<file path="src/rtl/reset_pkg.sv">
// Shared types and constant helpers for the reset sequencer.
package reset_pkg;

    // Sequencer states
    typedef enum logic [1:0] {
        HOLD    = 2'd0,
        RELEASE = 2'd1,
        RUN     = 2'd2,
        ASSERT  = 2'd3
    } seq_state_t;

    // Release spacing in clock cycles; never less than one so the counter always has a terminal value.
    function automatic int delay_cycles(input int freq, input int ms);
        int d;
        d = (freq / 1000) * ms;
        return (d < 1) ? 1 : d;
    endfunction

endpackage

</file>
<file path="src/rtl/reset_synchroniser.sv">
// Reset synchroniser: asserts asynchronously, releases after the chain has flushed.
module reset_synchroniser #(
    parameter int Stages = 2
) (
    input  logic clk,
    input  logic rst,
    output logic rst_sync
);

    logic [Stages-1:0] chain;

    // Shift zeros in once rst drops; the last stage is the synchronised reset.
    always_ff @(posedge clk or posedge rst) begin
        if (rst) begin
            chain <= '1;
        end else begin
            chain <= {chain[Stages-2:0], 1'b0};
        end
    end

    assign rst_sync = chain[Stages-1];

endmodule

</file>
<file path="src/rtl/reset_sequencer.sv">
// Sequenced per-channel reset release after PLL lock, with ordered re-assertion on abort.
//
// state   | meaning
// HOLD    | all channels in reset, waiting for reset release, lock and no soft request
// RELEASE | releasing channels 0..N-1, one every D cycles
// RUN     | all channels released, opReady high
// ASSERT  | re-asserting released channels, highest first, one per cycle
module reset_sequencer
    import reset_pkg::*;
#(
    parameter int Clk_Frequency = 50_000_000,
    parameter int Delay_ms      = 10,
    parameter int N_Channels    = 4,
    parameter int Sync_Stages   = 2
) (
    input  logic                  ipClk,
    input  logic                  ipReset,
    input  logic                  ipLocked,
    input  logic                  ipSoftReset,
    output logic [N_Channels-1:0] opReset,
    output logic                  opReady
);

    localparam int D  = delay_cycles(Clk_Frequency, Delay_ms);
    localparam int CW = $clog2(D + 1);
    localparam int KW = $clog2(N_Channels + 1);

    localparam logic [CW-1:0]         CNT_LAST = CW'(D - 1);
    localparam logic [KW-1:0]         K_LAST   = KW'(N_Channels - 1);
    localparam logic [N_Channels-1:0] TOP_BIT  = N_Channels'(1) << (N_Channels - 1);

    logic                   rst_sync;
    logic [Sync_Stages-1:0] lock_chain;
    logic                   lock_sync;
    logic                   abort;
    seq_state_t             state;
    logic [CW-1:0]          cnt;
    logic [KW-1:0]          k;

    reset_synchroniser #(
        .Stages(Sync_Stages)
    ) u_rst_sync (
        .clk     (ipClk),
        .rst     (ipReset),
        .rst_sync(rst_sync)
    );

    // Lock synchroniser; cleared by reset so lock must be re-qualified after every reset.
    always_ff @(posedge ipClk or posedge ipReset) begin
        if (ipReset) begin
            lock_chain <= '0;
        end else begin
            lock_chain <= {lock_chain[Sync_Stages-2:0], ipLocked};
        end
    end

    assign lock_sync = lock_chain[Sync_Stages-1];
    // Soft request and lock loss collapse into one abort condition.
    assign abort     = ipSoftReset | ~lock_sync;

    // Sequencer FSM; channels shift out of reset from bit 0 and back in from the top bit,
    // so a channel can never be released while a lower one is held.
    always_ff @(posedge ipClk or posedge rst_sync) begin
        if (rst_sync) begin
            state   <= HOLD;
            cnt     <= '0;
            k       <= '0;
            opReset <= '1;
            opReady <= 1'b0;
        end else begin
            case (state)
                HOLD: begin
                    opReset <= '1;
                    opReady <= 1'b0;
                    cnt     <= '0;
                    k       <= '0;
                    if (lock_sync && !ipSoftReset) begin
                        state <= RELEASE;
                    end
                end
                RELEASE: begin
                    opReady <= 1'b0;
                    if (abort) begin
                        cnt   <= '0;
                        state <= (k == '0) ? HOLD : ASSERT;
                    end else if (cnt == CNT_LAST) begin
                        cnt     <= '0;
                        k       <= k + KW'(1);
                        opReset <= opReset << 1;
                        if (k == K_LAST) begin
                            state <= RUN;
                        end
                    end else begin
                        cnt <= cnt + CW'(1);
                    end
                end
                RUN: begin
                    opReset <= '0;
                    if (abort) begin
                        opReady <= 1'b0;
                        state   <= ASSERT;
                    end else begin
                        opReady <= 1'b1;
                    end
                end
                ASSERT: begin
                    opReady <= 1'b0;
                    opReset <= (opReset >> 1) | TOP_BIT;
                    k       <= k - KW'(1);
                    if (k == KW'(1)) begin
                        state <= HOLD;
                    end
                end
                default: begin
                    state   <= HOLD;
                    opReset <= '1;
                    opReady <= 1'b0;
                end
            endcase
        end
    end

endmodule

</file>
<file path="config.mk">
export PLATFORM = ihp-sg13g2
export DESIGN_NAME = reset_sequencer
export DESIGN_NICKNAME = d
export VERILOG_FILES = /design/src/rtl/reset_pkg.sv /design/src/rtl/reset_synchroniser.sv /design/src/rtl/reset_sequencer.sv
export SDC_FILE = /design/constraint.sdc
export NUM_CORES = 1
export LEC_CHECK = 0
export BUFFER_PORTS_ARGS = -buffer_cell sg13g2_buf_2
export CORE_MARGIN = 20
export CORE_UTILIZATION = 30
export DETAILED_ROUTE_END_ITERATION = 8
export GPL_ROUTABILITY_DRIVEN = 0
export PLACE_DENSITY = 0.48
export SLEW_MARGIN = 20
export SYNTH_ARGS = -nofsm -noshare
export SYNTH_HDL_FRONTEND = slang
export SYNTH_SLANG_ARGS = --single-unit
</file>
<file path="constraint.sdc">
create_clock -name ipClk -period 2.55 [get_ports ipClk]
set_input_delay 0.6375 -clock ipClk [delete_from_list [all_inputs] [get_ports ipClk]]
set_output_delay 0.6375 -clock ipClk [all_outputs]
set_load 0.05 [all_outputs]
</file>
Word level (Yosys, flattened, before mapping)
Index checks and enable logic that the tools add are counted.
Storage, ports and cells
  output and inout port bits: 5
  logic and storage cells: 54
  bits in registers: 33
  input port bits: 4
Operators by class
  mux-type cells: 19
  reductions and logical operators: 10
  bitwise gates (word level): 2
  $add $sub $neg: 3
  eq/ne operators: 13
Operator list (count)
  $mux W19: 2
  $pmux W19 S2: 1
  $add A19 B1 Y19 const B: 1
  $eq A19 B19 Y1 const B: 1
  $pmux W4 S4: 1
  $mux W2: 7
  $ne A2 B2 Y1 const B: 5
  $pmux W3 S3: 1
  $mux W4: 2
  $pmux W2 S4: 1
  $mux W3: 2
  $ne A3 B3 Y1 const B: 2
  $reduce_and A5 Y1: 1
  $eq A2 B2 Y1 const B: 2
  $add A3 B1 Y3 const B: 1
  $eq A3 B1 Y1 const B: 1
  $eq A3 B2 Y1 const B: 1
  $logic_not A3 Y1: 1
  $reduce_and A3 Y1: 1
  $reduce_bool A3 Y1: 1
  $reduce_or A3 Y1: 1
  $sub A3 B1 Y3 const B: 1
  $eq A2 B1 Y1 const B: 1
  $logic_not A2 Y1: 1
  8 further kinds: 8

Longest topological paths before layout
Gate-level depths: netlist (run 1).
  word-level depth: 5
  mapped depth: 7
  gate-level depth less buffers: 5

By module
Synthesis (run 1) repeated with hierarchy kept, for this count alone.
Second synthesis, totals
  cells, all modules: 215
  area, all modules: 3396.4 µm²
By module, submodules not included
  reset_sequencer: area an instance 3276.6 µm², times used 1, seq. area each 1518.7 µm², cells an instance 210
  reset_synchroniser: area an instance 119.8 µm², times used 1, seq. area each 98.0 µm², cells an instance 5

Worst setup path after synthesis (run 1)
OpenSTA, ideal clock, no wires.
  path type: input to register
  start: input port ipSoftReset
  end: register opReset[3]
  setup time: 0.119 ns
  stages: 4
  buffers on the path: 0
  required time: 2.431 ns
  arrival: 1.384 ns
  path slack: 1.047 ns
  cell sequence: nand2b_1 > nor4_2 > mux2_1 > a21o_1
On the way
  longest elaborated chain between the ends: 3
RTL lines
  start, declared: RTL line reset_sequencer.sv:19  | input logic ipSoftReset,
  $or A1 B1 Y1: RTL line reset_sequencer.sv:59  | assign abort = ipSoftReset | ~lock_sync;
  $ne A2 B2 Y1 (no source line)
  $reduce_and A2 Y1 (no source line)
  end signal, assigned: RTL line reset_sequencer.sv:89  | opReset <= opReset << 1;
  end signal, assigned: RTL line reset_sequencer.sv:108  | opReset <= (opReset >> 1) | TOP_BIT;
  end, declared: RTL line reset_sequencer.sv:20  | output logic [N_Channels-1:0] opReset,
Every way passes these cells.
A chain may end at the register's enable or synchronous reset.

Final worst setup path (run 1)
  start: register cnt[5]
  end: register opReset[2]
On the way
  longest elaborated chain between the ends: 3
RTL lines
  start, declared: RTL line reset_sequencer.sv:37  | logic [CW-1:0] cnt;
  start signal, assigned: RTL line reset_sequencer.sv:94  | cnt <= cnt + CW'(1);
  $eq A19 B19 Y1: RTL line reset_sequencer.sv:86  | end else if (cnt == CNT_LAST) begin
  $ne A2 B2 Y1 (no source line)
  $reduce_and A2 Y1 (no source line)
Every way passes these cells.

==> key figures, run 1 <==
Layout
  – Final instance area: approximately 0.0036 mm2
  – # diodes: 0
  – Share of layout cells above drive strength 1: approximately a tenth
  – Finished Layout Cells: about 240
  – Final nets: 240
  – # fillers: 710
  – Area growth syn-to-layout: 8.37%

Global routing
  – Grt total ovfl: 0
  – Aggregate global-route resource usage: a little over 4%
  – Largest net degree at the start of global routing: 9
  – Initial antenna violation count: 0
  – Vias in the first global route: around 1600
  – Global-route wire length before repair: just under 10 mm

Logic synthesis
  – Post-Syn Area per Cell: between 15 and 20 um2
  – Post-Synthesis Cells: 212
  – Top_reg_cell synth: dfrbpq_1
  – Distinct cells, synth: 30
  – FF+latch count, synth: 33
  – Syn Nets: approximately 220
  – Sequential area share after synthesis: about half
  – Ys Warns: 1
  – Mapped Area: around 0.0033 mm2

Clocking
  – Clock buffer count from CTS: 9
  – Post_cts resized: 0
  – # hold bufs at CTS: 0
  – Worst-path clk slew: 0.04 ns
  – Post-CTS Setup Bufs: 0
  – CTS tree: built
  – Root Driver: buf_4
  – CTS H-tree lvls: 3
  – CTS Sinks: 33
  – Worst-Skew Late Latency: around 0.23 ns
  – Longest Clk Path Bufs: 2

Die
  – Core Rows: 27
  – Die width: around 150 um
  – N_taps: 0
  – Die height: approximately 150 um
  – Placeable Area: between 0.01 and 0.015 mm2
  – Initial core utilization: a little under a third
  – Die area: between 0.02 and 0.025 mm2
  – I/O pin total: 9

Setup path
  – Critical path class: reg -> reg
  – Cell repeated most along the worst path: nor4_2
  – Crit-path cells: nor4_2, nand4_1, nor4_2, mux2_2, o21ai_1
  – Crit path arrival time: 1.67 ns
  – CP max FO: 7
  – Critical path endpoint category: flop
  – CP max stage delay: around 0.38 ns
  – Critical Path Source Type: flop
  – Crit-path slowest cell: nor4_2
  – Worst EP required: 2.64 ns

Pwr
  – Cell area power density: ~280 mW/mm2
  – Peak VDD IR: about 1.4 mV
  – Static leakage: 452 nW
  – Overall power: around 1 mW

Placed design
  – Dpl ws: about 0.80 ns
  – DP Wirelength: ~4.2 mm
  – Placed Cells: about 230
  – Buffers on Ports: 8
  – Placed cell area: between 0.003 and 0.004 mm2

Hold path
  – Hold Path Class: reg -> reg

Timing
  – FMAX: roughly 630 MHz
  – Final count of hold timing violations: 0
  – Final setup violation count: 0
  – RSZ-0062 raised after global routing: no
  – Post-layout min period: between 1.5 and 2 ns
  – Max-fanout violation count: 0
  – Worst-margin pin slew: approximately 0.45 ns
  – Period utilization: 61.9%
  – Slew headroom: 82.1%
  – Setup TNS: 0 ns
  – Clock Skew: approximately 0.0058 ns
  – Slew Limit Fails: 0
  – Crit path setup slack, layout: around 1 ns

Route
  – DRC viols: 0
  – Vias post-DR: between 1500 and 2000
  – Pre-Repair DR Iteration Count: 4
  – Drt total wl: around 6.0 mm
  – Routed Antenna Nets: 0
  – Vias per cell: roughly 6.6
  – Starting DRT DRC Count: 91
  – DR WL/cell: 24.7 um

Run status
  – Status: finished, final reports clean

Job
  – Max-cap viol count: 0
worst paths after layout:
path	startpoint	to	slack (ns)	cells past startpoint
max reg2reg	cnt[5]	opReset[2]	0.97	5
max	cnt[5]	opReset[2]	0.97	5
max in group asynchronous	u_rst_sync.chain[1]	k[1]	1.59	2
min	lock_chain[0]	lock_chain[1]	0.19	0
min reg2reg	lock_chain[0]	lock_chain[1]	0.19	0
min in group asynchronous	u_rst_sync.chain[1]	cnt[2]	0.40	0
cell families (layout without fill, tap and decap cells):
family | after synthesis | count (layout) | share of synthesized area (%)
AOI/OAI and AO/OA | 53 | 53 | 15.6
xor gates and xnor gates | 2 | 2 | 0.875
buffers and inverters | 23 | 52 | 4.32
DFF | 33 | 33 | 48.7
muxes | 5 | 5 | 2.90
other | 1 | 1 | 0.219
and+or+nand+nor | 95 | 95 | 27.3
stage by stage:
step / utilization, % / hold WS, ns
6_report: 33.7 / 0.191
5_1_grt: 33.7 / 0.194
4_1_cts: 33.7 / 0.192
3_5_place_dp: 32.1 / 0.184
3_3_place_gp: 32.1 / 0.185
2_1_floorplan: - / 0.184
registers in the layout, indices dropped and copies added, names as in the netlist:
signal,count
lock_chain,2
opReady,1
u_rst_sync.chain,2
state,2
cnt,19
opReset,4
k,3
critical path, delay by kind of cell (launching register included):
family	cells	cell delay (ns)
AOI/OAI and AO/OA	1	0.09
and+or+nand+nor	3	0.85
DFF	1	0.24
muxes	1	0.26
placed cells by master, fill, tap and decap left out, types with 6 or more instances in the layout:
cell       n
nand4_1   12
a21oi_1    8
buf_4      9
o21ai_1   33
dfrbpq_1  33
buf_2      8
nand3_1   12
nand2_1   20
inv_1     20
buf_1     15
nor2_1    12
nor3_1     7
nand2b_1   6
cells in the mapped netlist, types with 3 or more instances:
cell type / instances / area (um2)
a21o_1: 5 / 63.5
a21oi_1: 8 / 72.6
a22oi_1: 5 / 54.2
and2_1: 4 / 36.3
buf_1: 10 / 72.6
dfrbpq_1: 33 / 1620
inv_1: 13 / 70.8
mux2_2: 3 / 59.9
nand2_1: 20 / 145
nand2b_1: 6 / 54.4
nand3_1: 12 / 109
nand3b_1: 3 / 38.1
nand4_1: 12 / 131
nor2_1: 12 / 87.1
nor2b_1: 5 / 45.4
nor3_1: 7 / 63.5
nor4_1: 3 / 32.7
o21ai_1: 33 / 299
cell type report:
cell class              count  area [um2]  share of cell area, %
multi-input cells         155        1550                   43.1
repair buffers             23         181                   5.05
tie cells                   1        7.26                  0.202
clock inverters             7        38.1                   1.06
flip-flops and latches     33        1620                   45.0
clock buffers               9         131                   3.63
inverters                  13        70.8                   1.97
routing by layer:
| metal | routed length (um) | track usage (%) |
|---|---|---|
| Metal5 | 0 | 0 |
| Metal4 | 42 | 0 |
| Metal3 | 2750 | 6.73 |
| Metal2 | 3160 | 10.1 |
where the power goes:
part           switching (mW)  internal [mW]
combinational          0.0219        0.00810
clock                   0.132          0.137
sequential            0.00204          0.701
Note: power is estimated with default switching activity, not from simulation.
==> run 2: changes to the inputs <==
clock period = 1.6 ns   (was 2.55 ns; I/O delays follow)
==> run 2 against run 1 <==
Via count fell by 0.32%. Clock power rose by 61%. Count of clock-buffer cells in the layout did not move. Critical path depth rose by 1. Global-route usage barely moved. Die area did not move. Clock skew fell by 0.0027 ns. Final cell count rose by 2.9%. Cell area rose by 1.5%. Routed wire length rose by 1.0%. First-iteration DRC count fell by 35%. Maximum frequency rose by 11%.
==> key figures, run 2 (synthesis gave the netlist of run 1 again) <==
Global routing
  – Vias in the first global route: 1669 (+6.4%)
  – Global-route wire length before repair: 9.86 mm (+2.2%)
  – Grt total ovfl: 0 (unchanged)
  – Initial antenna violation count: 0 (unchanged)
  – Largest net degree at the start of global routing: 9 (unchanged)
  – Aggregate global-route resource usage: 4.13% (+0.024 points)

Placed design
  – Dpl ws: 0.177 ns (-0.626 ns)
  – Buffers on Ports: 8 (unchanged)
  – DP Wirelength: 4.26 mm (+0.70%)
  – Placed cell area: 0.00348 mm2 (+1.5%)
  – Placed Cells: 232 (+3.1%)

Clocking
  – Worst-path clk slew: 0.04 ns (about the same)
  – # hold bufs at CTS: 0 (unchanged)
  – Worst-Skew Late Latency: 0.23 ns (about the same)
  – CTS H-tree lvls: 3 (unchanged)
  – CTS tree: built
  – Longest Clk Path Bufs: 2 (unchanged)
  – CTS Sinks: 33 (unchanged)
  – Root Driver: buf_4
  – Clock buffer count from CTS: 9 (unchanged)
  – Post_cts resized: 0 (unchanged)
  – Post-CTS Setup Bufs: 0 (unchanged)

Setup path
  – R2R depth: 6 (+1)
  – Critical path class: reg -> reg
  – Crit path arrival time: 1.54 ns (-0.13 ns)
  – R2R setup slack: 0.18 ns (-0.79 ns)
  – CP max FO: 5 (-2)
  – Critical path endpoint category: flop
  – R2r endpoint: opReset[3]
  – Critical Path Source Type: flop
  – R2R Path Start: cnt[6]
  – Worst EP required: 1.72 ns (-0.92 ns)

Route
  – Metal3 wire len: 2.78 mm (+1.0%)
  – Top sig layer: Metal4
  – Metal4 routed WL: 38 um (-9.5%)
  – Metal2 WL: 3.20 mm (+1.2%)
  – Vias per cell: 6.37 (-3.1%)
  – Drt total wl: 6.02 mm (+1.0%)
  – DR WL/cell: 24.3 um (-1.8%)
  – DRC viols: 0 (unchanged)
  – Routed Antenna Nets: 0 (unchanged)
  – Vias post-DR: 1579 (-0.32%)
  – Starting DRT DRC Count: 59 (-35%)
  – Pre-Repair DR Iteration Count: 4 (unchanged)

Pwr
  – Cell area power density: 440 mW/mm2 (+58%)
  – Peak VDD IR: 3.05 mV (+120%)
  – Overall power: 1.60 mW (+60%)
  – Static leakage: 445 nW (-1.6%)

Layout
  – Largest Register: cnt
  – Share of layout cells above drive strength 1: 10.5% (+0.11 points)
  – Finished Layout Cells: 248 (+2.9%)
  – Highest-count cells in the layout ignoring fill and taps: o21ai_1 (33), dfrbpq_1 (33), buf_1 (21), nand2_1 (20), inv_1 (20)
  – Core Util, Final: 34.1% (+0.49 points)
  – Max FFs per register: 19 (unchanged)
  – Largest registers: cnt (19), opReset (4), k (3)
  – Final nets: 247 (+2.9%)
  – # diodes: 0 (unchanged)
  – Area growth syn-to-layout: 9.96%
  – Final instance area: 0.00365 mm2 (+1.5%)

Die
  – N_taps: 0 (unchanged)
  – Placeable Area: 0.0107 mm2 (unchanged)
  – Initial core utilization: 31.1% (unchanged)
  – I/O pin total: 9 (unchanged)
  – Die area: 0.0211 mm2 (unchanged)
  – Core Rows: 27 (unchanged)
  – Die width: 145 um (unchanged)
  – Die height: 145 um (unchanged)

Timing
  – Final setup violation count: 0 (unchanged)
  – Slew headroom: 86.4% (+4.2 points)
  – RSZ-0062 raised after global routing: no
  – FMAX: 702 MHz (+11%)
  – Setup TNS: 0 ns (unchanged)
  – Clock Skew: 0.00310 ns (-0.00275 ns)
  – Period utilization: 89.0% (+27 points)
  – Worst-margin pin slew: 0.341 ns (-0.106 ns)
  – Crit path setup slack, layout: 0.177 ns (-0.794 ns)
  – Max-fanout violation count: 0 (unchanged)
  – Final count of hold timing violations: 0 (unchanged)
  – Slew Limit Fails: 0 (unchanged)
  – Post-layout min period: 1.42 ns (-0.156 ns)
  – Hold Slack: 0.195 ns (+0.00359 ns)

Run status
  – Status: finished, final reports clean

Hold path
  – Hold Path Class: reg -> reg
  – Hold Path Origin: lock_chain[0]
  – Hold Crit Endpoint: lock_chain[1]
  – Hold depth: 0 (unchanged)

Job
  – Max-cap viol count: 0 (unchanged)
==> run 2: changes by cell type in the layout (fill, tap and decap cells not counted) <==
cell | previous run | this run
buf_1 | 15 | 21
buf_2 | 8 | 9
==> run 2: final cells by class <==
class / instances / area [um2]
Tie cell: 1 / 7.26
Inverter: 13 / 70.8
Sequential cell: 33 / 1620
Fill cell: 733 / 7030
Clock buffer: 9 / 131
Timing Repair Buffer: 30 / 234
Clock inverter: 7 / 38.1
Multi-Input combinational cell: 155 / 1550
==> run 2: worst max path at each step <==
stage               depth (start not counted)          to   startpoint  slack [ns]
finish                                      6  opReset[3]       cnt[6]        0.18
global route                                6     cnt[14]       cnt[5]        0.06
CTS                                         6  opReset[3]       cnt[6]        0.17
detailed placement                          6  opReset[3]  ipSoftReset        0.18
global placement                            6  opReset[3]  ipSoftReset        0.19
floorplan                                   5  opReset[3]       cnt[0]        0.32
==> run 2: per-layer routing <==
metal   GRT usage [%]  up-vias
Metal5              0        -
Metal1              -      850
Metal2           10.3      716
Metal3           6.66       13
Metal4              0        0
==> run 2: power by group <==
part / switching [mW] / internal [mW]
sequential: 0.00351 / 1.12
clock: 0.215 / 0.219
combinational: 0.0348 / 0.0138
==> run 2: critical path, stage by stage (launching register included) <==
cell      delay, ns
dfrbpq_1       0.22
nor4_2         0.17
nand4_1        0.27
nor4_2         0.15
buf_1          0.19
mux2_1         0.19
a21o_1         0.11
==> run 3: changes to the inputs <==
CORE_UTILIZATION = 55   (was 30)
PLACE_DENSITY = 0.78   (was 0.48)
==> run 3 against run 2 <==
Via count grew 4.1%. Cell area shrank 0.60%. Largest cell class unchanged. Final cell count fell by 1.2%. Hold slack better by 0.0044 ns. Register-to-register slack hardly changed. Die area fell by 34%. Clock skew up 0.0019 ns. Combinational power is 4.3% lower. Highest routed layer unchanged. Non-clock buffer count decreased by 3.
==> key figures, run 3 (synthesis gave the netlist of run 1 again) <==
Setup path
  – CP max stage delay: 0.33 ns (+0.06 ns)
  – Critical path endpoint category: flop
  – Critical path class: reg -> reg
  – WP depth: 5 (-1)
  – R2R setup slack: 0.18 ns (about the same)
  – Crit-path cells: nor4_2, nand4_1, nor4_2, mux2_2, o21ai_1
  – Critical Path Source Type: flop
  – R2R Path Start: cnt[5]
  – R2r endpoint: opReset[2]
  – CP endpoint: opReset[2]
  – Top Family by Delay on Critical Path: simple AND/OR/NAND/NOR gates
  – CP max FO: 7 (+2)
  – Cell repeated most along the worst path: nor4_2
  – CP startpoint: cnt[5]
  – R2R depth: 5 (-1)
  – Crit path arrival time: 1.51 ns (-0.03 ns)
  – Critical path buffer and inverter count: 0 (-1)
  – Crit-path slowest cell: nor4_2
  – Worst EP required: 1.68 ns (-0.04 ns)

Clocking
  – CTS Sinks: 33 (unchanged)
  – # hold bufs at CTS: 0 (unchanged)
  – CTS tree: built
  – Post_cts resized: 0 (unchanged)
  – Worst-Skew Late Latency: 0.22 ns (about the same)
  – Worst-path clk slew: 0.04 ns (about the same)
  – Clock buffer count from CTS: 9 (unchanged)
  – Root Driver: buf_4
  – CTS H-tree lvls: 3 (unchanged)
  – Post-CTS Setup Bufs: 0 (unchanged)
  – Longest Clk Path Bufs: 2 (unchanged)

Route
  – Starting DRT DRC Count: 132 (+120%)
  – DR WL/cell: 22.7 um (-6.3%)
  – Metal2 WL: 2.74 mm (-14%)
  – Vias per cell: 6.71 (+5.3%)
  – DRC viols: 0 (unchanged)
  – Pre-Repair DR Iteration Count: 4 (unchanged)
  – Metal3 wire len: 2.55 mm (-8.3%)
  – Vias post-DR: 1643 (+4.1%)
  – Routed Antenna Nets: 0 (unchanged)
  – Top sig layer: Metal4
  – Drt total wl: 5.57 mm (-7.4%)
  – Metal4 routed WL: 282 um (+640%)

Die
  – Die area: 0.0138 mm2 (-34%)
  – Die width: 118 um (-19%)
  – Core Rows: 19 (-30%)
  – Initial core utilization: 59.8% (+29 points)
  – N_taps: 0 (unchanged)
  – Placeable Area: 0.00555 mm2 (-48%)
  – Die height: 118 um (-19%)
  – I/O pin total: 9 (unchanged)

Layout
  – Highest-count cells in the layout ignoring fill and taps: o21ai_1 (33), dfrbpq_1 (33), nand2_1 (20), inv_1 (20), buf_1 (18)
  – Area growth syn-to-layout: 9.30%
  – Max FFs per register: 19 (unchanged)
  – Share of layout cells above drive strength 1: 10.6% (+0.13 points)
  – # diodes: 0 (unchanged)
  – Largest registers: cnt (19), opReset (4), k (3)
  – Largest Register: cnt
  – Final nets: 244 (-1.2%)

Timing
  – Max-fanout violation count: 0 (unchanged)
  – Slew Limit Fails: 0 (unchanged)
  – Clock Skew: 0.00503 ns (+0.00193 ns)
  – Slew headroom: 86.6% (+0.21 points)
  – RSZ-0062 raised after global routing: no
  – Period utilization: 89.0% (about the same)
  – Hold Slack: 0.199 ns (+0.00439 ns)
  – Worst-margin pin slew: 0.336 ns (-0.00528 ns)
  – Setup TNS: 0 ns (unchanged)
  – Final setup violation count: 0 (unchanged)
  – FMAX: 702 MHz (about the same)
  – Post-layout min period: 1.42 ns (+0.000753 ns)
  – Final count of hold timing violations: 0 (unchanged)

Global routing
  – Aggregate global-route resource usage: 5.93% (+1.8 points)
  – Global-route wire length before repair: 9.45 mm (-4.2%)
  – Initial antenna violation count: 0 (unchanged)
  – Largest net degree at the start of global routing: 9 (unchanged)
  – Vias in the first global route: 1634 (-2.1%)
  – Grt total ovfl: 0 (unchanged)

Pwr
  – Peak VDD IR: 4.20 mV (+38%)
  – Static leakage: 134 nW (-70%)
  – Cell area power density: 439 mW/mm2 (-0.25%)

Run status
  – Status: finished, final reports clean

Placed design
  – DP Wirelength: 4.18 mm (-1.8%)
  – Buffers on Ports: 8 (unchanged)

Job
  – Max-cap viol count: 0 (unchanged)

Hold path
  – Hold Path Class: reg -> reg
## run 3: stage by stage
step / cells / area [um2] / power, mW / util [%] / setup slack (ns)
after floorplan: 212 / 3320 / 1.16 / - / 0.316
after global placement: 229 / 3460 / 1.18 / 62.3 / 0.198
after detailed placement: 229 / 3460 / 1.18 / 62.3 / 0.125
after CTS: 245 / 3630 / 1.60 / 65.3 / 0.180
after global routing: 245 / 3630 / 1.64 / 65.3 / 0.0403
final: 245 / 3630 / 1.59 / 65.3 / 0.176
## run 3: area by class of cell
cell class	instances	area, um2
clock inverter	7	38.1
sequential	33	1620
fill	289	1930
clock buffer	9	131
multi-input combinational	155	1550
tie	1	7.26
inverter	13	70.8
timing repair buffer	27	212
## run 3: how the worst min path moves through the flow
stage                              startpoint  cells past startpoint             endpoint  slack, ns
after detailed placement  u_rst_sync.chain[0]                      0  u_rst_sync.chain[1]       0.19
after floorplan                 lock_chain[0]                      0        lock_chain[1]       0.18
after global placement    u_rst_sync.chain[0]                      0  u_rst_sync.chain[1]       0.19
after global routing      u_rst_sync.chain[0]                      0  u_rst_sync.chain[1]       0.21
after CTS                 u_rst_sync.chain[0]                      0  u_rst_sync.chain[1]       0.20
final                     u_rst_sync.chain[0]                      0  u_rst_sync.chain[1]       0.20
## run 3: power breakdown
group / internal [mW] / total, mW / switching [mW]
clock network: 0.219 / 0.422 / 0.203
logic: 0.0132 / 0.0464 / 0.0332
registers: 1.12 / 1.12 / 0.00407
total: 1.35 / 1.59 / 0.240
## run 3: layer usage
| metal | GRT usage, % | up-vias |
|---|---|---|
| Metal5 | 0 | - |
| Metal4 | 0 | 0 |
| Metal3 | 9.82 | 62 |
| Metal2 | 14.5 | 742 |
| Metal1 | - | 839 |
